### config.mk
export PLATFORM = ihp-sg13g2
export DESIGN_NAME = b_dly_cal
export DESIGN_NICKNAME = d
export VERILOG_FILES = /design/src/rtl/b_dly_cal.sv
export SDC_FILE = /design/constraint.sdc
export NUM_CORES = 1
export LEC_CHECK = 0
export ABC_AREA = 1
export BUFFER_PORTS_ARGS = -buffer_cell sg13g2_buf_4
export CAP_MARGIN = 20
export CORE_MARGIN = 30
export CORE_UTILIZATION = 60
export CTS_CLUSTER_SIZE = 4
export DETAILED_ROUTE_END_ITERATION = 7
export MAX_ROUTING_LAYER = Metal4
export PLACE_DENSITY = 0.87
export SLEW_MARGIN = 5
export SYNTH_ARGS = -nofsm -noshare
export SYNTH_HDL_FRONTEND = slang
export SYNTH_SLANG_ARGS = --single-unit
### constraint.sdc
create_clock -name i_clk -period 1.36 [get_ports i_clk]
set_input_delay 0.272 -clock i_clk [delete_from_list [all_inputs] [get_ports i_clk]]
set_output_delay 0.272 -clock i_clk [all_outputs]
set_load 0.005 [all_outputs]
### src/rtl/b_dly_cal.sv
// Delay-line select calibration: binary search for the phase-detector transition,
// then +/-1 code tracking with majority-voted early/late decisions.
module b_dly_cal #(
  parameter int DW         = 8,
  parameter int SETTLE_CYC = 16,
  parameter int SAMPLE_N   = 8
) (
  input  logic          i_clk,
  input  logic          i_rst,
  input  logic          i_start,
  input  logic          i_hold,
  input  logic          i_pd_early,
  output logic [DW-1:0] o_dly_sel,
  output logic          o_busy,
  output logic          o_lock,
  output logic          o_err
);

  localparam int CNT_MAX = (SETTLE_CYC > SAMPLE_N) ? SETTLE_CYC : SAMPLE_N;
  localparam int CW      = $clog2(CNT_MAX + 1);
  localparam int VW      = $clog2(SAMPLE_N + 1);
  localparam int BW      = (DW > 1) ? $clog2(DW) : 1;

  localparam logic [DW-1:0] CODE_MID    = DW'(1) << (DW - 1);
  localparam logic [DW-1:0] CODE_MAX    = '1;
  localparam logic [CW-1:0] SETTLE_LAST = CW'(SETTLE_CYC - 1);
  localparam logic [CW-1:0] SAMPLE_LAST = CW'(SAMPLE_N - 1);
  localparam logic [VW-1:0] VOTE_HALF   = VW'(SAMPLE_N / 2);
  localparam logic [BW-1:0] BIT_TOP     = BW'(DW - 1);

  typedef enum logic [1:0] {IDLE, SETTLE, SAMPLE, DECIDE} state_t;
  typedef enum logic {SEARCH, TRACK} phase_t;

  state_t        state, state_n;
  phase_t        phase, phase_n;
  logic [BW-1:0] bit_idx, bit_idx_n;
  logic [DW-1:0] result, result_n;
  logic [DW-1:0] sel, sel_n;
  logic          busy, busy_n;
  logic          lock, lock_n;
  logic          err, err_n;
  logic [CW-1:0] cnt, cnt_n;
  logic [VW-1:0] votes, votes_n;

  logic          early;
  logic [DW-1:0] kept;

  // A tie in the vote counts as late.
  assign early = (votes > VOTE_HALF);
  assign kept  = early ? (result | (DW'(1) << bit_idx)) : result;

  // NOTE: every always_comb output gets a default first so no path leaves it
  // unassigned; otherwise synthesis infers a latch.
  always_comb begin
    state_n   = state;
    phase_n   = phase;
    bit_idx_n = bit_idx;
    result_n  = result;
    sel_n     = sel;
    busy_n    = busy;
    lock_n    = lock;
    err_n     = err;
    cnt_n     = cnt;
    votes_n   = votes;

    unique case (state)
      IDLE: ;
      SETTLE: begin
        cnt_n = cnt + CW'(1);
        if (cnt == SETTLE_LAST) begin
          state_n = SAMPLE;
          cnt_n   = '0;
          votes_n = '0;
        end
      end
      SAMPLE: begin
        votes_n = votes + VW'(i_pd_early);
        cnt_n   = cnt + CW'(1);
        if (cnt == SAMPLE_LAST) begin
          state_n = DECIDE;
          cnt_n   = '0;
        end
      end
      DECIDE: begin
        state_n = SETTLE;
        if (phase == SEARCH) begin
          result_n = kept;
          if (bit_idx != '0) begin
            bit_idx_n = bit_idx - BW'(1);
            sel_n     = kept | (DW'(1) << (bit_idx - BW'(1)));
          end else begin
            sel_n   = kept;
            busy_n  = 1'b0;
            lock_n  = 1'b1;
            phase_n = TRACK;
            if (kept == '0 || kept == CODE_MAX) err_n = 1'b1;
          end
        end else if (!i_hold) begin
          // Steps past either end leave the code pinned and flag the error.
          if (early) begin
            if (sel == CODE_MAX) err_n = 1'b1;
            else                 sel_n = sel + DW'(1);
          end else begin
            if (sel == '0) err_n = 1'b1;
            else           sel_n = sel - DW'(1);
          end
        end
      end
      default: state_n = IDLE;
    endcase

    // Start is honoured from IDLE or while locked; during a search it is ignored.
    if (i_start && (state == IDLE || lock)) begin
      state_n   = SETTLE;
      phase_n   = SEARCH;
      bit_idx_n = BIT_TOP;
      result_n  = '0;
      sel_n     = CODE_MID;
      busy_n    = 1'b1;
      lock_n    = 1'b0;
      err_n     = 1'b0;
      cnt_n     = '0;
      votes_n   = '0;
    end
  end

  // NOTE: state registers use non-blocking assignments so every flop samples
  // the pre-edge values regardless of statement order.
  always_ff @(posedge i_clk) begin
    if (i_rst) begin
      state   <= IDLE;
      phase   <= SEARCH;
      bit_idx <= BIT_TOP;
      result  <= '0;
      sel     <= CODE_MID;
      busy    <= 1'b0;
      lock    <= 1'b0;
      err     <= 1'b0;
      cnt     <= '0;
      votes   <= '0;
    end else begin
      state   <= state_n;
      phase   <= phase_n;
      bit_idx <= bit_idx_n;
      result  <= result_n;
      sel     <= sel_n;
      busy    <= busy_n;
      lock    <= lock_n;
      err     <= err_n;
      cnt     <= cnt_n;
      votes   <= votes_n;
    end
  end

  assign o_dly_sel = sel;
  assign o_busy    = busy;
  assign o_lock    = lock;
  assign o_err     = err;

endmodule

Word level (Yosys, flattened, before mapping)
Cells that the tools add are included.
{"block": "totals", "memories": 0, "ram_bits": 0, "word_cells": 93, "inputBits": 5, "register_bits": 34, "latchBits": 0, "rom_bits": 0}
{"block": "op_classes", "n_mul": 0, "div_mod_pow": 0, "bitwise": 4, "n_shift": 2, "n_reduce_logical": 22, "magnitude_cmp": 1, "n_addsub": 5, "mux": 29, "eq_ne": 19}
{"op": "two-way mux 8 bit", "count": 7}
{"op": "equality test 8 bit (second input constant)", "count": 2}
{"op": "zero test 8 bit", "count": 2}
{"op": "OR 8 bit", "count": 2}
{"op": "<< shifter 1 x 3 -> 8 bit (first input constant)", "count": 2}
{"op": "AND reduction 3 bit", "count": 5}
{"op": "two-way mux 1 bit", "count": 14}
{"op": "!= test 3 bit (second input constant)", "count": 4}
{"op": "two-way mux 5 bit", "count": 2}
{"op": "one-hot mux 5 bit (2 select lines)", "count": 1}
{"op": "adder 8 x 1 -> 8 bit (second input constant)", "count": 1}
{"op": "!= test 2 bit (second input constant)", "count": 4}
{"op": "one-hot mux 4 bit (2 select lines)", "count": 1}
{"op": "subtractor 8 x 1 -> 8 bit (second input constant)", "count": 1}
{"op": "one-hot mux 2 bit (3 select lines)", "count": 1}
{"op": "AND reduction 6 bit", "count": 1}
{"op": "nonzero test 2 bit", "count": 3}
{"op": "nonzero test 3 bit", "count": 2}
{"op": "adder 5 x 1 -> 5 bit (second input constant)", "count": 1}
{"op": "equality test 5 x 3 -> 1 bit (second input constant)", "count": 1}
{"op": "equality test 5 x 4 -> 1 bit (second input constant)", "count": 1}
{"op": "adder 4 x 1 -> 4 bit", "count": 1}
{"op": "equality test 2 bit (second input constant)", "count": 2}
{"op": "greater-than comparator 4 x 3 -> 1 bit (second input constant)", "count": 1}
{"op": "15 further kinds", "count": 20}

Longest topological paths before layout
Gate-level depths: netlist of run 1.
{"block": "depth", "word_depth": 8, "mapped_depth": 15, "depth_no_buf": 15}

Worst setup path before layout of run 1
Ideal clock, no wire load.
{"block": "synth_path", "path_type": "register to register", "from": "register votes[0]", "to": "register sel[7] (netlist: o_dly_sel[7])", "arrival_ns": 1.115, "stages_incl_launch_ff": 15, "t_required_ns": 1.240, "slack_ns": 0.126, "cell_sequence": "dfrbpq_1 > nor2_2 > nor2b_1 > nor2b_2 > nor2b_2 > o21ai_1 > nand3_1 > nand2_2 > nand3_1 > nand3_1 > nand2_1 > nand2_1 > nand3_1 > nand2_1 > nand2_1"}
{"block": "synth_between", "elab_chain_cells": 5}
{"item": "start: declaration", "line": "43", "text": "logic [VW-1:0] votes, votes_n;"}
{"item": "start signal: assignment", "line": "151", "text": "votes <= votes_n;"}
{"item": "greater-than comparator 4 x 3 -> 1 bit (*)", "line": "49", "text": "assign early = (votes > VOTE_HALF);"}
{"item": "two-way mux 8 bit", "line": "50", "text": "assign kept = early ? (result | (DW'(1) << bit_idx)) : result;"}
{"item": "OR 8 bit", "line": "90", "text": "sel_n = kept | (DW'(1) << (bit_idx - BW'(1)));"}
{"item": "two-way mux 8 bit", "line": "88", "text": "if (bit_idx != '0) begin"}
{"item": "two-way mux 8 bit", "line": "86", "text": "if (phase == SEARCH) begin"}
{"item": "end signal: assignment", "line": "146", "text": "sel <= sel_n;"}
{"item": "end: declaration", "line": "38", "text": "logic [DW-1:0] sel, sel_n;"}
Mark *: on every way between the ends. The rest lies on a longest branch, timed or not. The select of a mux whose other input is x is not followed.
A chain may end at the register's enable or synchronous reset.

Worst setup path in the final report of run 1
Ends and elaborated chain as after synthesis.

==> flow_metrics.env, run 1 <==
export IMPL_worstSetupStartpointType="register"
export IMPL_floorplan_tapcells=0
export IMPL_dr_first_iter_drc_count=118
export IMPL_top_cell_type_s_share_of_synthesized_area=0.451
export IMPL_via_per_inst=5.72
export IMPL_initial_utilization=0.625
export IMPL_yosys_area_share_xor_xnor=0.0314
export IMPL_fin_cells=366
export IMPL_chipHeight_um=138
export IMPL_fmax_mhz=738
export IMPL_timing_critical_path_fanout_max=5
export IMPL_tritoncts="done"
export IMPL_synthToLayoutAreaGrowth_pct=25.1
export IMPL_grt_start_max_net_pins=9
export IMPL_rsz_0062_raised_after_global_routing="true"
export IMPL_fanout_violations=0
export IMPL_clkLatencyLatePin_ns=0.22
export IMPL_ys_top_cells_by_area="dfrbpq_1 45%, nor2_1 8.6%, a21oi_1 8.3%"
export IMPL_post_synthesis_compound_gate_area_fraction=0.162
export IMPL_crit_reg2reg_launch="votes[0]$_SDFFE_PP0P_"
export IMPL_core_rowCount=20
export IMPL_p_leak_nw=104
export IMPL_holdPathEnd="state[0]$_SDFFE_PP0P_"
export IMPL_count_of_mapped_cells_out_of_synthesis=272
export IMPL_avgSynthCellArea_um2=13.6
export IMPL_layout_common_cells="40 x nor2_1, 40 x inv_1, 35 x buf_1, 34 x tiehi, 31 x dfrbpq_1"
export IMPL_hold_ws_ns=0.174
export IMPL_place_detailed_hpwl_mm=5.39
export IMPL_cts_max_path_buffers=2
export IMPL_gr_total_overflow=0
export IMPL_io_pins=16
export IMPL_synth_mux_area_fraction=0
export IMPL_antenna_violations_before_repair=0
export IMPL_period_share=0.997
export IMPL_drive_above_1_share=0.145
export IMPL_dominant_combinational_cell_family_by_area_after_synthesis="simple AND/OR/NAND/NOR gates"
export IMPL_maxSlewHeadroom=0.900
export IMPL_route_detailed_wl_per_inst_um=19.6
export IMPL_route_layer_metal2_wl_mm=3.46
export IMPL_tritoncts_num_buffers=9
export IMPL_post_synth_top_area_cell="dfrbpq_1"
export IMPL_regToRegEndpoint="o_dly_sel[7]$_SDFFE_PP1P_"
export IMPL_netlist_area_um2=3700
export IMPL_cts_root_cell="buf_4"
export IMPL_whs_path_depth=2
export IMPL_final_critical_path_setup_slack_ns=0.00465
export IMPL_setup_violations=0
export IMPL_yosysUniqueCellTypes=28
export IMPL_core_region_area_um2=5910
export IMPL_die_width_um=138
export IMPL_synth_warnings=1
export IMPL_synthFlopType="dfrbpq_1"
export IMPL_layout_min_cycle_time_ns=1.36
export IMPL_crit_type="register to register"
export IMPL_clock_sink_count=34
export IMPL_remaining_drc_errors=0
export IMPL_hold_path_startpoint="i_rst"
export IMPL_port_bufs=15
export IMPL_clock_skew_final_ns=0.00691
export IMPL_power_density_nw_per_um2=425
export IMPL_max_cap_violations=0
export IMPL_preCtsSetupSlack_ns=-0.0299
export IMPL_layout_core_utilization=0.782
export IMPL_finalWeightedCongestion=0.605
export IMPL_cts_htree_levels=3
export IMPL_clk_pin_slew_worst_paths_ns=0.05
export IMPL_total_iterations_of_the_first_detailed_routing_run=4
export IMPL_worst_ir_drop_vdd_v=0.00462
export IMPL_report_final_hold_viol_count=0
export IMPL_cp_arrival_ns=1.47
export IMPL_synthSimpleGateAreaFrac=0.274
export IMPL_metal4_length_um=347
export IMPL_tightest_slew_ns=0.251
export IMPL_grt_pass1_wl_mm=11.1
export IMPL_grt_util_all_layers=0.0684
export IMPL_worst_r2r_path_depth=14
export IMPL_layout_nets=367
export IMPL_routed_wire_length_mm=7.19
export IMPL_via_count_of_the_first_global_routing_pass=1990
export IMPL_run_status="complete, no violations"
export IMPL_cp_data_required_time_ns=1.47
export IMPL_place_inst=341
export IMPL_antennaDiodeCount=0
export IMPL_worstHoldPathType="primary input to register"
export IMPL_fp_dieArea_um2=19200
export IMPL_metal3RoutedLength_mm=3.38
export IMPL_synth_sequential_area_ratio=0.451
export IMPL_element_type_at_the_critical_path_end="register"
export IMPL_totalPowerFinal_mw=1.97
export IMPL_flop2flop_setup_slack_ns=0.005
export IMPL_ys_ff_latch=34
export IMPL_timing_max_transition_violations_final=0
export IMPL_num_vias=2095
export IMPL_route_antenna_remaining_nets=0
logic make-up after synthesis:
logic type / after synthesis
other cells: 1
flops: 34
buf+inv: 45
compound gates: 65
simple gates: 119
xor+xnor: 8
cells in the mapped netlist (4+ instances only):
| library cell | number |
|---|---|
| a21oi_1 | 34 |
| inv_1 | 37 |
| dfrbpq_1 | 34 |
| buf_1 | 4 |
| nand3_1 | 11 |
| o21ai_1 | 28 |
| nand3b_1 | 6 |
| nor3_1 | 16 |
| nor4_1 | 4 |
| nor2_1 | 44 |
| nand2_1 | 23 |
| xor2_1 | 5 |
power by group:
part | internal, mW | switching (mW)
sequential | 1.35 | 0.00705
combinational | 0.0325 | 0.0617
clock | 0.256 | 0.259
through the flow:
stage                     area [µm²]  TNS [ns]
after floorplan                 3940         0
after global placement          4270         0
after detailed placement        4270   -0.0320
after CTS                       4470         0
after global routing            4620    -0.272
final                           4620         0
worst max path at each step:
stage                                     start  depth (start not counted)  slack, ns                   endpoint
final                     votes[0]$_SDFFE_PP0P_                         14      0.005  o_dly_sel[7]$_SDFFE_PP1P_
after global routing      votes[0]$_SDFFE_PP0P_                         14       -0.1  o_dly_sel[7]$_SDFFE_PP1P_
after CTS                 votes[2]$_SDFFE_PP0P_                         11      0.009         o_err$_SDFFE_PP0P_
after detailed placement  votes[0]$_SDFFE_PP0P_                         14      -0.03  o_dly_sel[7]$_SDFFE_PP1P_
after global placement    votes[0]$_SDFFE_PP0P_                         14       0.05  o_dly_sel[7]$_SDFFE_PP1P_
after floorplan           votes[0]$_SDFFE_PP0P_                         14       0.13  o_dly_sel[7]$_SDFFE_PP1P_
layout make-up:
| cell class | instances | area (µm²) |
|---|---|---|
| clock buffer | 9 | 131 |
| clock inverter | 6 | 32.7 |
| fill | 274 | 1290 |
| inverter | 37 | 207 |
| multi-input combinational | 192 | 1810 |
| sequential | 34 | 1670 |
| tie | 34 | 247 |
| timing repair buffer | 54 | 523 |
layer usage:
| metal | up-vias | track usage | part of all wire |
|---|---|---|---|
| Metal1 | 1082 | - | - |
| Metal2 | 943 | 0.119 | 0.48 |
| Metal3 | 70 | 0.0809 | 0.47 |
| Metal4 | 0 | 0.00140 | 0.048 |
| Metal5 | - | - | 0 |
what timing repair did:
item	4_1_cts	5_1_grt
endpoints found under the setup margin	2	8
setup buffers	3	7
resized for setup	4	22
cloned	0	0
hold buffers	0	0
pin swaps	4	5
state kept, by name, summed over array words and instances, names as in the netlist:
register	cells
bit_idx	3
cnt	5
o_busy	1
o_dly_sel	8
o_err	1
o_lock	1
phase	1
result	8
state	2
votes	4
critical path, cell delays in order, from the launching register on:
cell and delay, ns:
dfrbpq_2 0.19, nor2_2 0.05, nor2b_1 0.04, nor2b_2 0.12, buf_2 0.13, xnor2_1 0.11
nand3_1 0.11, nand2_2 0.05, nand3_1 0.09, nand3_1 0.09, nand2_1 0.07, nand2_1 0.04
nand3_1 0.06, nand2_1 0.04, nand2_1 0.05
No activity file was read; power rests on OpenSTA's default activity.
==> inputs of run 2 (changes only) <==
REMOVE_ABC_BUFFERS = 1   (was unset)
==> run 2 against run 1 <==
- the flow now finishes with violations (setup timing)
- fmax shrank 3.1%
- sequential cell count is the same
- sequential power barely moved
- register-to-register slack got worse by 0.04 ns
==> flow_metrics.env, run 2 (same netlist as run 1, synthesis figures left out) <==
export IMPL_worstHoldPathType="primary input to register"
export IMPL_cp_arrival_ns=1.50
export IMPL_hold_path_startpoint="i_rst"
export IMPL_report_final_hold_viol_count=0
export IMPL_filler_cell_count=248
export IMPL_cts_root_cell="buf_4"
export IMPL_route_antenna_remaining_nets=0
export IMPL_holdPathEnd="state[0]$_SDFFE_PP0P_"
export IMPL_crit_type="register to register"
export IMPL_place_inst=337
export IMPL_worst_r2r_path_depth=13
export IMPL_remaining_drc_errors=0
export IMPL_fanout_violations=0
export IMPL_fmax_mhz=715
export IMPL_grt_start_max_net_pins=9
export IMPL_gr_total_overflow=0
export IMPL_clkLatencyLatePin_ns=0.23
export IMPL_cts_max_path_buffers=2
export IMPL_dr_first_iter_drc_count=155
export IMPL_element_type_at_the_critical_path_end="register"
export IMPL_via_count_of_the_first_global_routing_pass=2029
export IMPL_p_int_mw=1.64
export IMPL_layout_nets=369
export IMPL_p_leak_nw=106
export IMPL_crit_reg2reg_launch="votes[0]$_SDFFE_PP0P_"
export IMPL_port_bufs=15
export IMPL_timing_critical_path_fanout_max=6
export IMPL_seq_power_share=0.695
export IMPL_layout_min_cycle_time_ns=1.40
export IMPL_fin_setup_tns_ns=-0.0794
export IMPL_setup_violations=4
export IMPL_violations="setup timing"
export IMPL_multi_input_area_um2=1830
export IMPL_layout_area_seq_um2=1670
export IMPL_power_share_clock=0.258
export IMPL_chipHeight_um=138
export IMPL_rsz_0062_raised_after_global_routing="true"
export IMPL_power_density_nw_per_um2=419
export IMPL_tightest_slew_ns=0.227
export IMPL_most_common_library_cell_in_the_layout_ignoring_fill_and_taps="inv_1"
export IMPL_cp_data_required_time_ns=1.47
export IMPL_clk_pin_slew_worst_paths_ns=0.04
export IMPL_timing_max_transition_violations_final=0
export IMPL_cts_htree_levels=3
export IMPL_clock_sink_count=34
export IMPL_route_detailed_wl_per_inst_um=19.1
export IMPL_power_net_switching_uw=315
export IMPL_critical_path_cell_by_cell="nor2_2, nor2b_1, nor2b_2, nor2b_2, o21ai_1, buf_2, nor2_2, a21oi_2, nand2_2, a22oi_1, xor2_1, nand2_1, a21oi_1"
export IMPL_period_share=1.03
export IMPL_tritoncts_num_buffers=9
export IMPL_p_comb_frac=0.047
export IMPL_hold_ws_ns=0.177
export IMPL_fp_dieArea_um2=19200
export IMPL_worstSetupStartpointType="register"
export IMPL_flop2flop_setup_slack_ns=-0.04
export IMPL_final_critical_path_setup_slack_ns=-0.0383
export IMPL_antenna_violations_before_repair=0
export IMPL_synthToLayoutAreaGrowth_pct=26.0
export IMPL_total_iterations_of_the_first_detailed_routing_run=4
export IMPL_finalWeightedCongestion=0.615
export IMPL_max_cap_violations=0
export IMPL_grt_pass1_wl_mm=11.1
export IMPL_die_width_um=138
export IMPL_regToRegEndpoint="o_dly_sel[5]$_SDFFE_PP0P_"
export IMPL_grt_util_all_layers=0.0692
export IMPL_num_vias=2078
export IMPL_tritoncts="done"
export IMPL_drive_above_1_share=0.149
export IMPL_holdBufCountCts=0
export IMPL_io_pins=16
export IMPL_clock_skew_final_ns=0.00681
export IMPL_whs_path_depth=2
export IMPL_antennaDiodeCount=0
export IMPL_routed_wire_length_mm=7.04
export IMPL_place_detailed_hpwl_mm=5.11
export IMPL_maxSlewHeadroom=0.909
export IMPL_worst_ir_drop_vdd_v=0.00474
export IMPL_cpPeakStageDelay_ns=0.19
export IMPL_crit_path_top_delay_cell="dfrbpq_2"
export IMPL_via_per_inst=5.65
export IMPL_fin_cells=368
export IMPL_layout_common_cells="42 x inv_1, 41 x nor2_1, 34 x tiehi, 33 x buf_1, 32 x dfrbpq_1"
export IMPL_layout_core_utilization=0.787
export IMPL_switching_share=0.161
export IMPL_totalPowerFinal_mw=1.95
export IMPL_floorplan_tapcells=0
export IMPL_initial_utilization=0.625
export IMPL_core_rowCount=20
export IMPL_core_region_area_um2=5910
export IMPL_run_status="finished with violations"
## run 2: changes by cell type in the layout (fill, tap and decap cells not counted), moves of 2 or more
cell / change
buf_2: +4
inv_2: -3
buf_1: -2
inv_1: +2
nand2_1: -2
nand2_2: +2
nor4_1: -2
nor4_2: +2
## run 2: layout make-up
cell class,instances,share of cell area
inverters,37,0.0444
clock buffers,9,0.0280
repair buffers,56,0.117
tie cells,34,0.0530
multi-input cells,192,0.392
flip-flops and latches,34,0.358
clock inverters,6,0.00701
## run 2: power groups by stage
stage | clock network (mW) | logic (mW) | registers (mW)
global route | 0.568 | 0.103 | 1.36
floorplan | 0 | 0.0540 | 1.37
detailed placement | 0 | 0.0848 | 1.37
CTS | 0.521 | 0.0871 | 1.36
global placement | 0 | 0.0835 | 1.37
finish | 0.504 | 0.0912 | 1.36
## run 2: what timing repair did
item | CTS | global route
setup buffers | 11 | 7
endpoints found under the setup margin | 3 | 10
pin swaps | 4 | 14
cloned | 0 | 0
resized for setup | 5 | 19
hold endpoints to repair | 0 | 0
## run 2: worst max-delay path by stage
stage / start / end / slack (ns) / cells past startpoint
after floorplan: votes[0]$_SDFFE_PP0P_ / o_dly_sel[6]$_SDFFE_PP0P_ / -0.1 / 13
after global placement: votes[0]$_SDFFE_PP0P_ / o_dly_sel[5]$_SDFFE_PP0P_ / 0.03 / 12
after detailed placement: votes[0]$_SDFFE_PP0P_ / o_dly_sel[5]$_SDFFE_PP0P_ / -0.04 / 12
after CTS: votes[0]$_SDFFE_PP0P_ / o_dly_sel[7]$_SDFFE_PP1P_ / -0.03 / 14
after global routing: votes[0]$_SDFFE_PP0P_ / o_dly_sel[7]$_SDFFE_PP1P_ / -0.15 / 15
final: votes[0]$_SDFFE_PP0P_ / o_dly_sel[5]$_SDFFE_PP0P_ / -0.04 / 13
## run 2: per-stage QoR
stage | instance area (µm²) | worst slack (ns)
finish | 4660 | -0.0383
global route | 4660 | -0.154
CTS | 4520 | -0.0275
detailed placement | 4260 | -0.0370
global placement | 4260 | 0.0306
floorplan | 3840 | -0.0971
## run 2: per-layer routing
layer	up-vias	GRT usage	routed length (µm)
Metal5	-	-	0
Metal3	68	0.0857	3210
Metal4	0	0.000233	373
Metal1	1083	-	-
Metal2	927	0.117	3450
## run 2: critical path, delay by kind of cell, from the launching register on
| kind | cells | cell delay, ns |
|---|---|---|
| flip-flops | 1 | 0.19 |
| XOR/XNOR | 1 | 0.15 |
| AO/OA/AOI/OAI | 4 | 0.36 |
| buffers and inverters | 1 | 0.12 |
| AND/OR/NAND/NOR | 7 | 0.46 |
==> inputs of run 3 (changes only) <==
PLACE_DENSITY = 0.82   (was 0.87)
==> run 3 against run 2 <==
- the run still ends with setup timing unresolved
- sequential power barely moved
- die area is the same
- design area increased by 1.5%
- setup slack worse by 0.071 ns
- cell count is 3.0% higher
- register-to-register slack got worse by 0.07 ns
==> flow_metrics.env, run 3 (same netlist as run 1, synthesis figures left out) <==
export IMPL_run_status="finished with violations"
export IMPL_violations="setup timing"
export IMPL_routed_wire_length_mm=7.45
export IMPL_hold_ws_ns=0.178
export IMPL_filler_cell_count=273
export IMPL_layout_common_cells="48 x buf_1, 42 x nor2_1, 41 x inv_1, 34 x tiehi, 33 x dfrbpq_1"
export IMPL_remaining_drc_errors=0
export IMPL_grt_start_max_net_pins=9
export IMPL_route_detailed_wl_per_inst_um=19.6
export IMPL_drive_above_1_share=0.124
export IMPL_layout_area_seq_um2=1670
export IMPL_p_leak_nw=98.5
export IMPL_hold_path_startpoint="i_rst"
export IMPL_cts_max_path_buffers=2
export IMPL_final_critical_path_setup_slack_ns=-0.110
export IMPL_clock_sink_count=34
export IMPL_fanout_violations=0
export IMPL_tritoncts="done"
export IMPL_num_vias=2127
export IMPL_tightest_slew_ns=0.212
export IMPL_fmax_mhz=680
export IMPL_most_common_library_cell_in_the_layout_ignoring_fill_and_taps="buf_1"
export IMPL_layout_nets=380
export IMPL_antenna_violations_before_repair=0
export IMPL_route_antenna_remaining_nets=0
export IMPL_cts_htree_levels=3
export IMPL_chipHeight_um=138
export IMPL_flop2flop_setup_slack_ns=-0.11
export IMPL_whs_path_depth=2
export IMPL_timing_max_transition_violations_final=0
export IMPL_fp_dieArea_um2=19200
export IMPL_antennaDiodeCount=0
export IMPL_p_int_mw=1.64
export IMPL_switching_share=0.160
export IMPL_power_net_switching_uw=313
export IMPL_power_density_nw_per_um2=413
export IMPL_floorplan_tapcells=0
export IMPL_port_bufs=15
export IMPL_synthToLayoutAreaGrowth_pct=27.9
export IMPL_total_iterations_of_the_first_detailed_routing_run=5
export IMPL_p_comb_frac=0.050
export IMPL_critPathLaunch="votes[0]$_SDFFE_PP0P_"
export IMPL_report_final_hold_viol_count=0
export IMPL_worstHoldPathType="primary input to register"
export IMPL_maxSlewHeadroom=0.915
export IMPL_rsz_0062_raised_after_global_routing="true"
export IMPL_worstSetupStartpointType="register"
export IMPL_cp_data_required_time_ns=1.47
export IMPL_power_share_clock=0.255
export IMPL_io_pins=16
export IMPL_grt_util_all_layers=0.0702
export IMPL_cts_root_cell="buf_4"
export IMPL_crit_type="register to register"
export IMPL_initial_utilization=0.625
export IMPL_via_per_inst=5.61
export IMPL_place_detailed_hpwl_mm=5.42
export IMPL_gr_total_overflow=0
export IMPL_via_count_of_the_first_global_routing_pass=2022
export IMPL_clock_skew_final_ns=0.00598
export IMPL_period_share=1.08
export IMPL_max_cap_violations=0
export IMPL_layout_min_cycle_time_ns=1.47
export IMPL_grt_pass1_wl_mm=11.4
export IMPL_clkLatencyLatePin_ns=0.22
export IMPL_multi_input_area_um2=1790
export IMPL_core_rowCount=20
export IMPL_tritoncts_num_buffers=9
export IMPL_worst_r2r_path_depth=14
export IMPL_seq_power_share=0.695
export IMPL_clk_pin_slew_worst_paths_ns=0.04
export IMPL_core_region_area_um2=5910
export IMPL_worst_ir_drop_vdd_v=0.00333
export IMPL_regToRegEndpoint="o_dly_sel[7]$_SDFFE_PP1P_"
export IMPL_cp_arrival_ns=1.58
export IMPL_holdBufCountCts=0
export IMPL_die_width_um=138
export IMPL_holdPathEnd="state[0]$_SDFFE_PP0P_"
export IMPL_dr_first_iter_drc_count=131
export IMPL_finalWeightedCongestion=0.618
export IMPL_element_type_at_the_critical_path_end="register"
export IMPL_setup_violations=7
export IMPL_timing_critical_path_fanout_max=6
export IMPL_crit_reg2reg_launch="votes[0]$_SDFFE_PP0P_"
export IMPL_fin_setup_tns_ns=-0.357
[run 3: routing by layer]
layer | up-vias | GRT usage | routed length (µm)
Metal2 | 951 | 0.126 | 3890
Metal4 | 0 | 0.00117 | 472
Metal1 | 1107 | - | -
Metal5 | - | - | 0
Metal3 | 69 | 0.0806 | 3090
[run 3: through the flow]
stage | setup WS, ns | utilization | instance area (µm²) | power, mW | std cells
floorplan | -0.0971 | - | 3840 | 1.42 | 297
global placement | 0.0408 | 0.729 | 4310 | 1.46 | 344
detailed placement | -0.0499 | 0.729 | 4310 | 1.46 | 344
CTS | 0.00471 | 0.769 | 4550 | 1.96 | 366
global route | -0.210 | 0.799 | 4730 | 2.01 | 379
finish | -0.110 | 0.799 | 4730 | 1.95 | 379
[run 3: cell type report]
cell class | count | share of cell area
clock inverter | 6 | 0.00691
multi-input combinational | 192 | 0.379
sequential | 34 | 0.353
timing repair buffer | 67 | 0.138
tie | 34 | 0.0522
inverter | 37 | 0.0434
clock buffer | 9 | 0.0276
[run 3: timing repair]
action | CTS | global route
gates resized for setup | 5 | 15
setup buffers | 7 | 14
pin swaps | 4 | 8
endpoints found under the setup margin | 2 | 11
[run 3: how the worst max path moves through the flow]
| stage | to | slack (ns) | cells past startpoint |
|---|---|---|---|
| finish | o_dly_sel[7]$_SDFFE_PP1P_ | -0.11 | 14 |
| global route | o_dly_sel[2]$_SDFFE_PP0P_ | -0.21 | 8 |
| CTS | o_dly_sel[7]$_SDFFE_PP1P_ | 0.005 | 14 |
| detailed placement | o_dly_sel[7]$_SDFFE_PP1P_ | -0.05 | 15 |
| global placement | o_dly_sel[7]$_SDFFE_PP1P_ | 0.04 | 15 |
| floorplan | o_dly_sel[6]$_SDFFE_PP0P_ | -0.1 | 13 |
[run 3: worst max-delay path, stage by stage (launching register included)]
cell and delay [ns]:
dfrbpq_2 0.19, nor2_2 0.05, nor2b_1 0.04, nor2b_2 0.13, buf_8 0.12, xnor2_1 0.13
nand3_1 0.13, nand2_2 0.06, nand3_1 0.10, nand3_1 0.10, nand2_1 0.07, nand2_1 0.04
nand3_1 0.08, nand2_1 0.07, nand2_1 0.05
[run 3: power groups by stage]
stage | combinational [mW] | clock [mW] | sequential, mW
2_1_floorplan | 0.0540 | 0 | 1.37
3_3_place_gp | 0.0842 | 0 | 1.37
3_5_place_dp | 0.0868 | 0 | 1.37
4_1_cts | 0.0886 | 0.514 | 1.36
5_1_grt | 0.109 | 0.549 | 1.36
6_report | 0.0975 | 0.499 | 1.36
